## src/rtl/fp_div_issue_queue_if.sv

```systemverilog
// Handshake bundle for fp_div_issue_queue: operand input port, divider port and result port.
interface fp_div_issue_queue_if #(
    parameter int TAG_W = 4
);
    logic             in_valid;
    logic             in_ready;
    logic [31:0]      in_a;
    logic [31:0]      in_b;
    logic [TAG_W-1:0] in_tag;
    logic             div_en;
    logic [31:0]      div_a;
    logic [31:0]      div_b;
    logic [31:0]      div_result;
    logic             div_ready;
    logic             div_nan;
    logic             res_valid;
    logic             res_ready;
    logic [31:0]      res_data;
    logic             res_nan;
    logic [TAG_W-1:0] res_tag;
    logic             res_timeout;

    modport slave (
        input  in_valid, in_a, in_b, in_tag, div_result, div_ready, div_nan, res_ready,
        output in_ready, div_en, div_a, div_b, res_valid, res_data, res_nan, res_tag, res_timeout
    );

    modport master (
        output in_valid, in_a, in_b, in_tag, div_result, div_ready, div_nan, res_ready,
        input  in_ready, div_en, div_a, div_b, res_valid, res_data, res_nan, res_tag, res_timeout
    );
endinterface

```

## src/rtl/fp_div_issue_queue.sv

```systemverilog
// Operand FIFO plus one-op-in-flight issue FSM in front of the FP32 divider.
// Optional completion timeout is built when DIV_ISSUE_TIMEOUT_EN is defined.
module fp_div_issue_queue #(
    parameter int DEPTH   = 4,
    parameter int TAG_W   = 4,
    parameter int TIMEOUT = 64
) (
    input  logic               clk,
    input  logic               reset,
    fp_div_issue_queue_if.slave bus
);
    localparam int PW = $clog2(DEPTH);
    localparam int CW = PW + 1;

    typedef enum logic [1:0] {IDLE, ISSUE, WAIT, RESP} state_e;

    state_e           state_q, state_d;
    logic [31:0]      a_mem [DEPTH];
    logic [31:0]      b_mem [DEPTH];
    logic [TAG_W-1:0] t_mem [DEPTH];
    logic [PW-1:0]    wr_ptr_q, wr_ptr_d, rd_ptr_q, rd_ptr_d;
    logic [CW-1:0]    count_q, count_d;
    logic             in_ready_q, in_ready_d;
    logic             div_en_q, div_en_d;
    logic [31:0]      div_a_q, div_a_d, div_b_q, div_b_d;
    logic [TAG_W-1:0] tag_q, tag_d, res_tag_q, res_tag_d;
    logic             res_valid_q, res_valid_d, res_nan_q, res_nan_d;
    logic [31:0]      res_data_q, res_data_d;
    logic             push, pop, done;

`ifdef DIV_ISSUE_TIMEOUT_EN
    localparam int TW = $clog2(TIMEOUT + 1);
    logic [TW-1:0]    tmo_q, tmo_d;
    logic             res_to_q, res_to_d;
`else
    localparam int unused_timeout = TIMEOUT;
`endif

    assign push = bus.in_valid && in_ready_q;
    // The head is registered on entry to ISSUE so operands are valid alongside div_en.
    assign pop  = (state_q == IDLE) && (count_q != '0);
    assign done = bus.div_ready || bus.div_nan;

    always_ff @(posedge clk) begin
        if (push) begin
            a_mem[wr_ptr_q] <= bus.in_a;
            b_mem[wr_ptr_q] <= bus.in_b;
            t_mem[wr_ptr_q] <= bus.in_tag;
        end
    end

    always_comb begin
        state_d     = state_q;
        wr_ptr_d    = wr_ptr_q;
        rd_ptr_d    = rd_ptr_q;
        div_en_d    = 1'b0;
        div_a_d     = div_a_q;
        div_b_d     = div_b_q;
        tag_d       = tag_q;
        res_valid_d = res_valid_q;
        res_data_d  = res_data_q;
        res_nan_d   = res_nan_q;
        res_tag_d   = res_tag_q;
`ifdef DIV_ISSUE_TIMEOUT_EN
        tmo_d       = tmo_q;
        res_to_d    = res_to_q;
`endif
        if (push) wr_ptr_d = wr_ptr_q + PW'(1);
        if (pop)  rd_ptr_d = rd_ptr_q + PW'(1);
        count_d    = count_q + CW'(push) - CW'(pop);
        in_ready_d = (count_d != CW'(DEPTH));

        case (state_q)
            IDLE: begin
                if (pop) begin
                    state_d  = ISSUE;
                    div_en_d = 1'b1;
                    div_a_d  = a_mem[rd_ptr_q];
                    div_b_d  = b_mem[rd_ptr_q];
                    tag_d    = t_mem[rd_ptr_q];
                end
            end
            ISSUE: begin
                state_d = WAIT;
`ifdef DIV_ISSUE_TIMEOUT_EN
                tmo_d   = '0;
`endif
            end
            WAIT: begin
                // NaN wins when both pulses land together.
                if (done) begin
                    state_d     = RESP;
                    res_valid_d = 1'b1;
                    res_data_d  = bus.div_result;
                    res_nan_d   = bus.div_nan;
                    res_tag_d   = tag_q;
`ifdef DIV_ISSUE_TIMEOUT_EN
                    res_to_d    = 1'b0;
`endif
                end
`ifdef DIV_ISSUE_TIMEOUT_EN
                else if (tmo_q == TW'(TIMEOUT - 1)) begin
                    state_d     = RESP;
                    res_valid_d = 1'b1;
                    res_data_d  = 32'h7FC0_0000;
                    res_nan_d   = 1'b1;
                    res_tag_d   = tag_q;
                    res_to_d    = 1'b1;
                end else begin
                    tmo_d = tmo_q + TW'(1);
                end
`endif
            end
            RESP: begin
                if (bus.res_ready) begin
                    res_valid_d = 1'b0;
                    state_d     = IDLE;
                end
            end
            default: state_d = IDLE;
        endcase
    end

    always_ff @(posedge clk) begin
        if (!reset) begin
            state_q     <= IDLE;
            wr_ptr_q    <= '0;
            rd_ptr_q    <= '0;
            count_q     <= '0;
            in_ready_q  <= 1'b0;
            div_en_q    <= 1'b0;
            div_a_q     <= '0;
            div_b_q     <= '0;
            tag_q       <= '0;
            res_valid_q <= 1'b0;
            res_data_q  <= '0;
            res_nan_q   <= 1'b0;
            res_tag_q   <= '0;
`ifdef DIV_ISSUE_TIMEOUT_EN
            tmo_q       <= '0;
            res_to_q    <= 1'b0;
`endif
        end else begin
            state_q     <= state_d;
            wr_ptr_q    <= wr_ptr_d;
            rd_ptr_q    <= rd_ptr_d;
            count_q     <= count_d;
            in_ready_q  <= in_ready_d;
            div_en_q    <= div_en_d;
            div_a_q     <= div_a_d;
            div_b_q     <= div_b_d;
            tag_q       <= tag_d;
            res_valid_q <= res_valid_d;
            res_data_q  <= res_data_d;
            res_nan_q   <= res_nan_d;
            res_tag_q   <= res_tag_d;
`ifdef DIV_ISSUE_TIMEOUT_EN
            tmo_q       <= tmo_d;
            res_to_q    <= res_to_d;
`endif
        end
    end

    assign bus.in_ready  = in_ready_q;
    assign bus.div_en    = div_en_q;
    assign bus.div_a     = div_a_q;
    assign bus.div_b     = div_b_q;
    assign bus.res_valid = res_valid_q;
    assign bus.res_data  = res_data_q;
    assign bus.res_nan   = res_nan_q;
    assign bus.res_tag   = res_tag_q;
`ifdef DIV_ISSUE_TIMEOUT_EN
    assign bus.res_timeout = res_to_q;
`else
    assign bus.res_timeout = 1'b0;
`endif
endmodule
```

## src/flat_wrapper.sv

```systemverilog
// flat-port wrapper written by rule: the top's interface ports become plain ports
module fp_div_issue_queue_flat 
#(
    parameter int DEPTH   = 4,
    parameter int TAG_W   = 4,
    parameter int TIMEOUT = 64
)
  (clk, reset, bus_in_valid, bus_in_a, bus_in_b, bus_in_tag, bus_div_result, bus_div_ready, bus_div_nan, bus_res_ready, bus_in_ready, bus_div_en, bus_div_a, bus_div_b, bus_res_valid, bus_res_data, bus_res_nan, bus_res_tag, bus_res_timeout);
  fp_div_issue_queue_if #(.TAG_W(TAG_W)) bus_i ();
  input  logic clk;
  input  logic reset;
  input wire logic [$bits(bus_i.in_valid)-1:0] bus_in_valid;
  input wire logic [$bits(bus_i.in_a)-1:0] bus_in_a;
  input wire logic [$bits(bus_i.in_b)-1:0] bus_in_b;
  input wire logic [$bits(bus_i.in_tag)-1:0] bus_in_tag;
  input wire logic [$bits(bus_i.div_result)-1:0] bus_div_result;
  input wire logic [$bits(bus_i.div_ready)-1:0] bus_div_ready;
  input wire logic [$bits(bus_i.div_nan)-1:0] bus_div_nan;
  input wire logic [$bits(bus_i.res_ready)-1:0] bus_res_ready;
  output wire logic [$bits(bus_i.in_ready)-1:0] bus_in_ready;
  output wire logic [$bits(bus_i.div_en)-1:0] bus_div_en;
  output wire logic [$bits(bus_i.div_a)-1:0] bus_div_a;
  output wire logic [$bits(bus_i.div_b)-1:0] bus_div_b;
  output wire logic [$bits(bus_i.res_valid)-1:0] bus_res_valid;
  output wire logic [$bits(bus_i.res_data)-1:0] bus_res_data;
  output wire logic [$bits(bus_i.res_nan)-1:0] bus_res_nan;
  output wire logic [$bits(bus_i.res_tag)-1:0] bus_res_tag;
  output wire logic [$bits(bus_i.res_timeout)-1:0] bus_res_timeout;
  assign bus_i.in_valid = bus_in_valid;
  assign bus_i.in_a = bus_in_a;
  assign bus_i.in_b = bus_in_b;
  assign bus_i.in_tag = bus_in_tag;
  assign bus_i.div_result = bus_div_result;
  assign bus_i.div_ready = bus_div_ready;
  assign bus_i.div_nan = bus_div_nan;
  assign bus_i.res_ready = bus_res_ready;
  assign bus_in_ready = bus_i.in_ready;
  assign bus_div_en = bus_i.div_en;
  assign bus_div_a = bus_i.div_a;
  assign bus_div_b = bus_i.div_b;
  assign bus_res_valid = bus_i.res_valid;
  assign bus_res_data = bus_i.res_data;
  assign bus_res_nan = bus_i.res_nan;
  assign bus_res_tag = bus_i.res_tag;
  assign bus_res_timeout = bus_i.res_timeout;
  fp_div_issue_queue #(.DEPTH(DEPTH), .TAG_W(TAG_W), .TIMEOUT(TIMEOUT)) u_core (.clk(clk), .reset(reset), .bus(bus_i));
endmodule
```

## config.mk

```make
export PLATFORM = ihp-sg13g2
export DESIGN_NAME = fp_div_issue_queue_flat
export DESIGN_NICKNAME = d
export VERILOG_FILES = /design/src/rtl/fp_div_issue_queue_if.sv /design/src/rtl/fp_div_issue_queue.sv /design/src/flat_wrapper.sv
export SDC_FILE = /design/constraint.sdc
export NUM_CORES = 1
export LEC_CHECK = 0
export ABC_AREA = 1
export CORE_MARGIN = 20
export CORE_UTILIZATION = 30
export CTS_CLUSTER_DIAMETER = 30
export DETAILED_ROUTE_END_ITERATION = 16
export DONT_BUFFER_PORTS = 1
export PLACE_DENSITY = 0.43
export SLEW_MARGIN = 20
export SYNTH_ARGS = -nofsm -noshare
export SYNTH_HDL_FRONTEND = slang
export SYNTH_SLANG_ARGS = --single-unit
export TNS_END_PERCENT = 50
```

## constraint.sdc

```tcl
create_clock -name clk -period 1.3 [get_ports clk]
set_clock_uncertainty 0.05 [all_clocks]
set_input_delay 0.195 -clock clk [delete_from_list [all_inputs] [get_ports clk]]
set_output_delay 0.195 -clock clk [all_outputs]
set_load 0.03 [all_outputs]
```

### Yosys cells after proc, flatten, opt, wreduce, memory -nomap -nowiden

Memory sizes are Yosys's and may differ from the RTL's. A register that Yosys moved wholly into a read port is not among the register bits.
Cells that the tools add are included.

| word-level totals | value |
|---|---|
| logic and storage cells | 48 |
| input port bits | 106 |
| bits in writable memories | 272 |
| memories | 3 |
| output and inout bits | 105 |
| flip-flop bits (word level) | 49 |

Memories:

| name | depth | bits a word | read ports | clocked after memory_dff | wr ports | line | text |
|---|---|---|---|---|---|---|---|
| u_core.a_mem | 4 | 32 | 1 | 1 | 1 | fp_div_issue_queue.sv:18 | `logic [31:0] a_mem [DEPTH];` |
| u_core.b_mem | 4 | 32 | 1 | 1 | 1 | fp_div_issue_queue.sv:19 | `logic [31:0] b_mem [DEPTH];` |
| u_core.t_mem | 4 | 4 | 1 | 1 | 1 | fp_div_issue_queue.sv:20 | `logic [TAG_W-1:0] t_mem [DEPTH];` |

| cells by class | value |
|---|---|
| eq/ne operators | 7 |
| reduce and logical (&&, ||, !) cells | 14 |
| mux-type cells | 10 |
| $add $sub $neg | 4 |

Operators by type and width:

| kind | number |
|---|---|
| $pmux W2 S4 | 1 |
| $mux W2 | 3 |
| $reduce_and A2 Y1 | 3 |
| $reduce_and A3 Y1 | 2 |
| $mux W1 | 5 |
| $add A2 B1 Y2 const B | 2 |
| $eq A2 B2 Y1 const B | 2 |
| $ne A2 B1 Y1 const B | 2 |
| $add A3 B1 Y3 | 1 |
| $logic_not A1 Y1 | 3 |
| $ne A3 B3 Y1 const B | 1 |
| $reduce_bool A3 Y1 | 1 |
| $sub A3 B1 Y3 | 1 |
| $eq A2 B1 Y1 const B | 1 |
| $logic_and A1 B1 Y1 | 2 |
| $logic_not A2 Y1 | 1 |
| $ne A2 B2 Y1 const B | 1 |
| $pmux W1 S2 | 1 |
| $reduce_bool A2 Y1 | 1 |
| $logic_or A1 B1 Y1 | 1 |

### Depth between registers and ports, before layout

Gate-level depths: netlist of run 1.

| depth | value |
|---|---|
| depth in word-level cells | 4 |
| depth in mapped cells | 9 |
| mapped depth without buffers | 9 |

### Least setup slack after synthesis of run 1

OpenSTA, ideal clock, no wires.

| timing | value |
|---|---|
| path type | register to register |
| from | reg u_core.in_ready_q, in the netlist u_core.bus.in_ready |
| to | mem u_core.a_mem[3][30] |
| arrival time | 0.924 ns |
| buffers on the path | 3 |
| library setup time | 0.123 ns |
| data required time | 1.127 ns |
| period minus slack after synthesis | 1.097 ns |
| stages on the path, launching flop included | 9 |
| path slack | 0.203 ns |
| path through | dfrbpq_1 > nand2_2 > nor2b_2 > and2_1 > buf_1 > buf_4 > buf_2 > nor2_1 > a21oi_1 |

| between the ends | value |
|---|---|
| cells in the longest elaborated chain, start to end | 3 |

RTL lines:

| element | line | text |
|---|---|---|
| start, declared | fp_div_issue_queue.sv:23 | `logic in_ready_q, in_ready_d;` |
| start signal, assigned | fp_div_issue_queue.sv:148 | `in_ready_q <= in_ready_d;` |
| $logic_and A1 B1 Y1 | fp_div_issue_queue.sv:39 | `assign push = bus.in_valid && in_ready_q;` |
| $mux W1 | fp_div_issue_queue.sv:45 | `if (push) begin` |
| $mux W1 (implied by the code) | fp_div_issue_queue.sv:46 | `a_mem[wr_ptr_q] <= bus.in_a;` |
| end, declared | fp_div_issue_queue.sv:18 |  |

No other way between the ends.

### Worst setup path in the final report of run 1

| timing | value |
|---|---|
| from | in bus_in_valid |
| to | mem u_core.b_mem[3][3] |

| between the ends | value |
|---|---|
| cells in the longest elaborated chain, start to end | 3 |

RTL lines:

| element | line | text |
|---|---|---|
| start, declared | flat_wrapper.sv:12 | `input wire logic [$bits(bus_i.in_valid)-1:0] bus_in_valid;` |
| $logic_and A1 B1 Y1 | fp_div_issue_queue.sv:39 |  |
| $mux W1 | fp_div_issue_queue.sv:45 |  |
| $mux W1 (implied by the code) | fp_div_issue_queue.sv:47 | `b_mem[wr_ptr_q] <= bus.in_b;` |
| end, declared | fp_div_issue_queue.sv:19 |  |

No other way between the ends.

==> results of run 1 <==
-- layer usage --
layer | wire length, um | up-vias | share of wire, %
Metal4 | 353 | 0 | 0.53
Metal3 | 31500 | 63 | 47
Metal5 | 0 | - | 0
Metal2 | 34900 | 6183 | 52
Metal1 | - | 7593 | -
-- repair_timing --
action                                  CTS  global route
hold buffers                            103             1
hold endpoints to repair                348            33
setup buffers                             0             0
gates resized for setup                   0             2
endpoints found under the setup margin    0            14
-- worst max-delay path, delay by kind of cell --
kind | cells | cell delay, ns
buffers and inverters | 4 | 0.73
and+or+nand+nor | 4 | 0.45
AOI/OAI and AO/OA | 1 | 0.06
-- worst min-delay path by stage --
stage,end,slack [ns],cells after the start
finish,u_core.count_q[1],-0.08,1
global route,u_core.state_q[0],0.06,4
CTS,u_core.bus.div_a[18],-0.17,2
detailed placement,u_core.a_mem[0][11],0.23,2
global placement,u_core.a_mem[2][30],0.23,2
floorplan,u_core.a_mem[0][31],0.22,2
-- sequential cells by signal (all words and copies together), names as in the netlist, 2 cells and up --
signal / flops
u_core.count_q: 3
u_core.tag_q: 4
u_core.state_q: 2
u_core.bus.res_data: 32
u_core.b_mem: 128
u_core.rd_ptr_q: 2
u_core.a_mem: 128
u_core.wr_ptr_q: 2
u_core.t_mem: 16
u_core.bus.div_a: 32
u_core.bus.res_tag: 4
u_core.bus.div_b: 32
-- power groups by stage --
stage               combinational, uW  clock, uW  sequential [uW]
floorplan                        5710          0            24200
global placement                 8490          0            24800
detailed placement               8590          0            24900
CTS                              8880      29400            24800
global route                     9930      30200            25100
finish                           8760      29100            24700
-- cell usage in the layout, fill, tap and decap left out, types with 2 or more instances in the layout --
cell / synthesis / routed
sg13g2_mux2_1: 67 / 67
sg13g2_inv_2: 1 / 40
sg13g2_buf_4: 11 / 20
sg13g2_a22oi_1: 67 / 67
sg13g2_buf_16: 0 / 196
sg13g2_nand2b_1: 70 / 70
sg13g2_dfrbpq_1: 389 / 389
sg13g2_xor2_1: 2 / 2
sg13g2_nand2_2: 3 / 4
sg13g2_a21oi_1: 248 / 248
sg13g2_nor2b_2: 2 / 2
sg13g2_buf_8: 1 / 45
sg13g2_nor2_1: 76 / 76
sg13g2_tiehi: 1 / 389
sg13g2_buf_2: 53 / 41
sg13g2_nand2_1: 216 / 215
sg13g2_and2_1: 2 / 2
sg13g2_inv_1: 185 / 229
sg13g2_buf_1: 72 / 124
sg13g2_nand3_1: 4 / 4
sg13g2_o21ai_1: 311 / 311
sg13g2_a21oi_2: 2 / 2
sg13g2_dlygate4sd3_1: 0 / 104
sg13g2_nor3_1: 6 / 6
-- stage by stage --
step	total power, uW	cell area, um2
6_report	62600	46700
5_1_grt	65200	46700
4_1_cts	63100	46700
3_5_place_dp	33500	35500
3_3_place_gp	33300	35500
2_1_floorplan	29900	34100
-- layout make-up --
| cell class | instances | area [um2] |
|---|---|---|
| timing repair buffer | 328 | 4250 |
| fill | 5983 | 55700 |
| clock buffer | 202 | 8970 |
| inverter | 186 | 1010 |
| tie | 390 | 2830 |
| clock inverter | 83 | 523 |
| sequential | 389 | 19100 |
| multi-input combinational | 1080 | 10000 |
-- logic make-up (layout without fill, tap and decap cells) --
group | after synthesis | count (layout) | share of synthesized area (%)
mux | 67 | 67 | 3.88
compound gates | 628 | 628 | 18.6
xor+xnor | 3 | 3 | 0.139
flops | 389 | 389 | 60.9
simple gates | 382 | 382 | 9.43
other cells | 2 | 390 | 0.0464
buf+inv | 323 | 799 | 7.03
==> key figures, run 1 <==
STA
  • Worst hold slack: -0.0795 ns
  • Final total negative setup slack: 0 ns
  • Slew @ Worst Pin: 0.737 ns
  • Period Utilization, post-route: 94.3%
  • Final worst-path setup slack: 0.0742 ns
  • Achievable clock frequency: 0.816 GHz
  • Unrepaired setup endpoints after global routing: no
  • Number of setup violations in the final report: 0
  • Final hold viol count: 73
  • Worst rel slew slack: 70.6%
  • Pins over their fanout limit: 2
  • Post-route minimum period: 1.23 ns
  • Final max-slew violation count: 0

Worst setup path
  • Capturing instance or port of the critical path: u_core.b_mem[3][3]
  • Startpoint Class: input pin
  • Endpoint class of the critical path: register
  • Register-to-register setup slack: 0.09 ns
  • Required time worst endpoint: 1.52 ns
  • Cells along the critical path: dlygate4sd3_1, nand2_2, nor2b_2, and2_1, buf_8, buf_8, buf_1, nor2_1, a21oi_1
  • Cell type of the slowest stage on the worst timing path: sg13g2_dlygate4sd3_1
  • Worst-path maximum fanout: 8
  • Worst setup path start: bus_in_valid
  • Launching point of the worst reg2reg path: u_core.state_q[0]
  • Classification of the worst setup path: input pin to register
  • Arrival time at the worst endpoint: 1.45 ns
  • R2R Path End: u_core.count_q[1]
  • CP peak stage delay: 0.39 ns
  • Reg2reg path depth: 5
  • Crit path top cell by count: sg13g2_buf_8

Pwr
  • Relative contribution of sequential cells to total power: 39.4%
  • Highest ir drop seen on vdd: 0.0319 V
  • Part of the power in the clock network: 46.6%
  • Leakage: 3.88 uW
  • Internal power: 48900 uW
  • Net Switching: 13700 uW
  • Power density over the cells: 1340 nW/um2
  • Logic pwr share: 14.0%
  • Switching part of the total power: 21.9%

Yosys
  • Fraction of post-synthesis cell area in the top cell type by area: 60.9%
  • Register area share after synthesis: 60.9%
  • Most used standard cell by instance count after synthesis: sg13g2_dfrbpq_1
  • Top cells by instance count after synthesis: sg13g2_dfrbpq_1 (389), sg13g2_o21ai_1 (311), sg13g2_a21oi_1 (248)
  • Distinct cells, synth: 27
  • Syn Area/Cell: 17.5 um2
  • Warning count from the yosys run: 1
  • Synthesis-stage register bit count: 389
  • Top_reg_cell synth: sg13g2_dfrbpq_1
  • Post-synthesis cell area: 31300 um2
  • Cells after synthesis: 1794
  • Synth area leader: sg13g2_dfrbpq_1
  • Top area cells in the synthesized netlist: sg13g2_dfrbpq_1 (61%), sg13g2_o21ai_1 (9.0%), sg13g2_a21oi_1 (7.2%), sg13g2_nand2_1 (5.0%), sg13g2_mux2_1 (3.9%)

Floorplan
  • Ports: 211
  • Floorplan die width: 363 um
  • Total core area: 102000 um2
  • Effective utilization at floorplan: 30.6%
  • Die extent in y: 363 um
  • Tap cell instance count: 0
  • Num rows: 84
  • Die footprint: 132000 um2

Routing
  • DR vias: 13839
  • Detailed-routing iteration count for the pre-antenna-repair pass: 4
  • Antenna viol nets, final: 0
  • DRC violation total after the first TritonRoute iteration: 370
  • DRC viols: 0
  • Post-DR vias/cell: 5.21
  • Final routed wire length divided by cell count: 25.1 um
  • Routed WL: 66.7 mm

Place
  • Routability-driven placement congestion ratio: 0.523
  • Port Buffer Count: 0
  • Pre-CTS WS: 0.0427 ns
  • Estimated wirelength of the detail-placed design: 48.5 mm
  • Number of instances in the placed design: 2269

Layout
  • Share of cells above drive strength 1: 13.2%
  • Core Util, Final: 45.6%
  • Final-stage net count: 2666
  • Non-filler cells, final: 2658
  • Synthesis-to-layout area growth: 49.1%
  • Number of diodes: 0

CTS
  • Clock H-tree levels: 5
  • Clock root cell: sg13g2_buf_16
  • Maximum number of buffers from clock root to sink: 4
  • Clock-pin slew on the worst setup and hold paths: 0.02 ns
  • TritonCTS clock tree: built
  • Clock buffers created by TritonCTS: 185
  • Clock latency on the worst-skew pair: 0.40 ns
  • Clock Sink Count: 389

Global routing
  • Global routing usage on Metal3: 11.6%
  • Vias in the first global route: 14817
  • Overall track demand over capacity in global routing: 6.64%
  • Initial antenna violation count: 0
  • Wire length of the first global-routing pass: 102 mm
  • Largest net degree at the start of global routing: 108
  • Metal4 usage in global routing: 0.0416%
  • Metal2 layer usage reported by global route: 15.2%
  • Grt peak-use layer: Metal2
  • Overflow after GRT: 0

Status
  • Violations in the final reports: hold timing, fanout limit
  • Status: finished with violations

Hold path
  • Path class of the lowest-slack min-delay path: input pin to register
  • Startpoint of the most critical hold path: reset

Flow run
  • Count of max-cap constraint violations: 0
(Power assumes the default switching activity.)
==> run 2, diff against run 1 <==
--- a/config.mk
+++ b/config.mk
@@ -11,7 +11,6 @@
 export CTS_CLUSTER_DIAMETER = 30
 export DETAILED_ROUTE_END_ITERATION = 16
 export DONT_BUFFER_PORTS = 1
-export PLACE_DENSITY = 0.43
 export SLEW_MARGIN = 20
 export SYNTH_ARGS = -nofsm -noshare
 export SYNTH_HDL_FRONTEND = slang
==> key figures, run 2 (synthesis gave the netlist of run 1 again) <==
Global routing
  • Largest net degree at the start of global routing: 108
  • Wire length of the first global-routing pass: 106 mm
  • Initial antenna violation count: 0
  • Global routing usage on Metal3: 10.9%
  • Overall track demand over capacity in global routing: 6.81%
  • Grt peak-use layer: Metal2
  • Metal4 usage in global routing: 0.166%
  • Metal2 layer usage reported by global route: 16.7%
  • Overflow after GRT: 0
  • Vias in the first global route: 14970

STA
  • Post-route minimum period: 1.24 ns
  • Pins over their fanout limit: 1
  • Number of setup violations in the final report: 0
  • Achievable clock frequency: 0.805 GHz
  • Worst hold slack: -0.133 ns
  • Final max-slew violation count: 0
  • Worst rel slew slack: 90.5%
  • Final hold viol count: 106
  • Period Utilization, post-route: 95.6%
  • Unrepaired setup endpoints after global routing: yes
  • Slew @ Worst Pin: 0.239 ns
  • Final total negative setup slack: 0 ns

Worst setup path
  • Required time worst endpoint: 1.51 ns
  • Startpoint Class: input pin
  • Endpoint class of the critical path: register
  • Worst-path maximum fanout: 8
  • Classification of the worst setup path: input pin to register
  • Arrival time at the worst endpoint: 1.45 ns

CTS
  • Clock-pin slew on the worst setup and hold paths: 0.02 ns
  • Clock root cell: sg13g2_buf_16
  • TritonCTS clock tree: built
  • Clock latency on the worst-skew pair: 0.39 ns
  • Clock Sink Count: 389
  • Clock buffers created by TritonCTS: 169
  • Post-CTS Setup Repair Bufs: 0
  • Clock H-tree levels: 5
  • Maximum number of buffers from clock root to sink: 4
  • # hold bufs at CTS: 103

Floorplan
  • Die footprint: 132000 um2
  • Num rows: 84
  • Effective utilization at floorplan: 30.6%
  • Die extent in y: 363 um
  • Ports: 211
  • Floorplan die width: 363 um
  • Tap cell instance count: 0
  • Total core area: 102000 um2

Routing
  • DR vias: 14320
  • DRC viols: 0
  • Final routed wire length divided by cell count: 26.2 um
  • Wl on Metal2: 36.9 mm
  • Antenna viol nets, final: 0
  • Total Metal4 wirelength after detailed routing: 1.67 mm
  • Detailed-routing iteration count for the pre-antenna-repair pass: 5
  • Post-DR vias/cell: 5.46
  • DRC violation total after the first TritonRoute iteration: 598
  • Routed length on Metal3: 30.2 mm
  • Routed WL: 68.8 mm

Layout
  • Most frequent cells in the layout: sg13g2_dfrbpq_1 (389), sg13g2_tiehi (389), sg13g2_o21ai_1 (311), sg13g2_a21oi_1 (248), sg13g2_inv_1 (219)
  • Number of diodes: 0
  • Share of cells above drive strength 1: 12.0%
  • Synthesis-to-layout area growth: 45.8%
  • Final-stage net count: 2657
  • Final std cell area, no fill: 45700 um2
  • Biggest registers after layout: u_core.a_mem (128), u_core.b_mem (128)
  • Non-filler cells, final: 2623

Place
  • Placed standard-cell area: 35300 um2
  • Estimated wirelength of the detail-placed design: 48.8 mm
  • Port Buffer Count: 0
  • Routability-driven placement congestion ratio: 0.548
  • Number of instances in the placed design: 2277

Status
  • Violations in the final reports: hold timing, fanout limit
  • Status: finished with violations

Pwr
  • Power density over the cells: 1320 nW/um2
  • Highest ir drop seen on vdd: 0.0294 V
  • Overall power: 60500 uW
  • Leakage: 3.98 uW

Hold path
  • Path class of the lowest-slack min-delay path: input pin to register

Flow run
  • Count of max-cap constraint violations: 0
-- run 2: changes by cell type in the layout (fill, tap and decap cells not counted), sizes merged --
cell         before  now
buf             426  421
dlygate4sd3     104  103
inv             269  240
-- run 2: final timing paths --
path	from	endpoint	slack [ns]	depth (start not counted)
worst max-delay path	bus_in_valid	u_core.a_mem[3][18]	0.06	9
worst min-delay path	reset	u_core.bus.div_a[2]	-0.13	2
worst max register to register	u_core.state_q[0]	u_core.bus.div_a[18]	0.09	8
worst min register to register	u_core.a_mem[2][13]	u_core.a_mem[2][13]	0.23	2
-- run 2: per-layer routing --
| layer | vias to the layer above | share of wire (%) |
|---|---|---|
| Metal1 | 7508 | - |
| Metal2 | 6524 | 54 |
| Metal3 | 280 | 44 |
| Metal4 | 8 | 2.4 |
| Metal5 | - | 0.12 |
-- run 2: through the flow --
step           hold WS (ns)  utilization [%]  setup slack, ns
3_3_place_gp          0.227             34.4           0.0760
6_report             -0.133             44.6           0.0576
3_5_place_dp          0.229             34.4           0.0691
4_1_cts              -0.122             44.5           0.0206
5_1_grt              -0.142             44.6          -0.0310
2_1_floorplan         0.217                -            0.203
-- run 2: area by class of cell --
type                       count  area [um2]
clock buffer                 189        8310
clock inverter                54         337
fill                        5789       56800
inverter                     186        1010
multi-input combinational   1080       10100
sequential                   389       19100
tie                          390        2830
timing repair buffer         335        4050
-- run 2: power breakdown --
part	total (uW)	switching (uW)	internal, uW
Combinational	8620	4660	3950
Sequential	24800	2390	22400
Clock	27000	6480	20500
-- run 2: timing repair --
action                                  CTS  global route
endpoints found under the setup margin    0           105
hold endpoints to repair                348            32
resized for setup                         0            22
-- run 2: critical path: stages --
cell                  delay, ns
sg13g2_dlygate4sd3_1       0.41
sg13g2_nand2_2             0.10
sg13g2_nor2b_2             0.10
sg13g2_and2_2              0.17
sg13g2_buf_8               0.10
sg13g2_buf_1               0.09
sg13g2_buf_1               0.16
sg13g2_nor2_1              0.07
sg13g2_a21oi_1             0.06
==> run 3, diff against run 2 <==
--- a/config.mk
+++ b/config.mk
@@ -11,6 +11,7 @@
 export CTS_CLUSTER_DIAMETER = 30
 export DETAILED_ROUTE_END_ITERATION = 16
 export DONT_BUFFER_PORTS = 1
+export PLACE_DENSITY_LB_ADDON = 0.12
 export SLEW_MARGIN = 20
 export SYNTH_ARGS = -nofsm -noshare
 export SYNTH_HDL_FRONTEND = slang
==> key figures, run 3 (synthesis gave the netlist of run 1 again) <==
Layout
  • Most frequent standard cell in the layout excluding fill and tap cells: sg13g2_tiehi
  • Biggest registers after layout: u_core.a_mem (128), u_core.b_mem (128)
  • Synthesis-to-layout area growth: 50.2%
  • Final-stage net count: 2676
  • Share of cells above drive strength 1: 13.5%
  • Most frequent cells in the layout: sg13g2_tiehi (389), sg13g2_dfrbpq_1 (388), sg13g2_o21ai_1 (311), sg13g2_a21oi_1 (247), sg13g2_inv_1 (237)
  • Final std cell area, no fill: 47000 um2
  • Core Util, Final: 45.9%

CTS
  • TritonCTS clock tree: built
  • Clock latency on the worst-skew pair: 0.43 ns
  • Clock root cell: sg13g2_buf_16
  • Maximum number of buffers from clock root to sink: 4
  • Clock H-tree levels: 5
  • Clock buffers created by TritonCTS: 189
  • Clock-pin slew on the worst setup and hold paths: 0.02 ns
  • Clock Sink Count: 389

Routing
  • Post-DR vias/cell: 5.21
  • Routed WL: 68.2 mm
  • DRC violation total after the first TritonRoute iteration: 471
  • Final routed wire length divided by cell count: 25.4 um
  • Routed length on Metal3: 31.4 mm
  • Detailed-routing iteration count for the pre-antenna-repair pass: 4
  • Wl on Metal2: 36.0 mm
  • Total Metal4 wirelength after detailed routing: 654 um
  • Antenna viol nets, final: 0
  • DRC viols: 0
  • DR vias: 13983

Place
  • Pre-CTS WS: 0.0333 ns
  • Placed standard-cell area: 35200 um2
  • Estimated wirelength of the detail-placed design: 48.6 mm
  • Port Buffer Count: 0
  • Routability-driven placement congestion ratio: 0.528

Floorplan
  • Die footprint: 132000 um2
  • Total core area: 102000 um2
  • Num rows: 84
  • Tap cell instance count: 0
  • Die extent in y: 363 um
  • Effective utilization at floorplan: 30.6%
  • Ports: 211
  • Floorplan die width: 363 um

Global routing
  • Vias in the first global route: 14793
  • Overflow after GRT: 0
  • Largest net degree at the start of global routing: 108
  • Overall track demand over capacity in global routing: 6.65%
  • Wire length of the first global-routing pass: 102 mm
  • Initial antenna violation count: 1

Worst setup path
  • Cells along the critical path: inv_1, nand2_1, nor2_1, nor2_2, buf_8, buf_2, o21ai_1, a21oi_1, dlygate4sd3_1
  • CP peak stage delay: 0.38 ns
  • Register-to-register setup slack: -0.05 ns
  • Worst setup path start: u_core.count_q[1]
  • Critical path buffer and inverter count: 4
  • Cell type of the slowest stage on the worst timing path: sg13g2_dlygate4sd3_1
  • Launching point of the worst reg2reg path: u_core.count_q[1]
  • Critical Path Stages: 9
  • Worst-path maximum fanout: 8
  • R2R Path End: u_core.rd_ptr_q[0]
  • Classification of the worst setup path: register to register
  • Cell class contributing the biggest share of worst-path delay: buffers and inverters
  • Reg2reg path depth: 9
  • Required time worst endpoint: 1.56 ns
  • Startpoint Class: register
  • Arrival time at the worst endpoint: 1.61 ns
  • Endpoint class of the critical path: register
  • Capturing instance or port of the critical path: u_core.rd_ptr_q[0]

Pwr
  • Highest ir drop seen on vdd: 0.0251 V
  • Leakage: 3.88 uW
  • Power density over the cells: 1340 nW/um2

STA
  • Unrepaired setup endpoints after global routing: yes
  • Achievable clock frequency: 0.740 GHz
  • Final max-slew violation count: 0
  • Final hold viol count: 0
  • Pins over their fanout limit: 2
  • Worst hold slack: 0.229 ns
  • Number of setup violations in the final report: 1
  • Post-route minimum period: 1.35 ns
  • Final worst-path setup slack: -0.0518 ns
  • Period Utilization, post-route: 104%
  • Slew @ Worst Pin: 0.385 ns
  • Worst rel slew slack: 84.7%

Hold path
  • Path class of the lowest-slack min-delay path: input pin to register

Status
  • Status: finished with violations
  • Violations in the final reports: fanout limit, setup timing

Flow run
  • Count of max-cap constraint violations: 0
==> run 3: changes by cell type in the layout (fill, tap and decap cells not counted), sizes merged <==
cell,delta
dlygate4sd3,+9
inv,+38
buf,+5
antennanp,+8
==> run 3: worst min path at each step <==
stage | endpoint | startpoint | depth (start not counted) | slack (ns)
after floorplan | u_core.a_mem[0][31] | u_core.a_mem[0][31] | 2 | 0.22
after global placement | u_core.b_mem[0][17] | u_core.b_mem[0][17] | 2 | 0.23
after detailed placement | u_core.b_mem[0][0] | u_core.b_mem[0][0] | 2 | 0.23
after CTS | u_core.bus.div_a[12] | reset | 2 | -0.16
after global routing | u_core.bus.res_data[28] | bus_div_result[28] | 3 | 0.03
final | u_core.bus.res_data[25] | reset | 3 | 0.23
==> run 3: layout make-up <==
type / instances / area (um2)
fillers: 5933 / 55400
flip-flops and latches: 389 / 19100
multi-input cells: 1080 / 10100
clock buffers: 204 / 9190
repair buffers: 334 / 4270
tie cells: 390 / 2830
inverters: 186 / 1020
clock inverters: 92 / 573
diodes: 8 / 43.5
==> run 3: timing repair <==
| action | CTS | global route |
|---|---|---|
| resized for setup | 0 | 25 |
| hold buffers | 104 | 9 |
| setup buffers | 0 | 3 |
| endpoints found under the hold margin | 356 | 100 |
| endpoints found under the setup margin | 0 | 40 |
==> run 3: power breakdown <==
group | switching (uW) | internal, uW
Sequential | 2270 | 22400
Combinational | 4610 | 4050
Clock | 7020 | 22800
Total | 13900 | 49300
==> run 3: routing by layer <==
layer | track usage [%] | share of wire, %
Metal4 | 0 | 0.96
Metal2 | 15.8 | 53
Metal5 | 0 | 0.097
Metal3 | 11.2 | 46
==> run 3: metrics by stage <==
step	setup TNS, ns	total power (uW)	instances
finish	-0.0518	63200	2683
floorplan	0	29900	2182
detailed placement	0	33100	2263
global placement	0	33000	2263
CTS	0	63400	2663
global route	-0.0985	65800	2683
==> run 3: worst min-delay path: stages <==
cell	delay, ns
sg13g2_o21ai_1	0.03
sg13g2_dlygate4sd3_1	0.36
sg13g2_a21oi_1	0.03
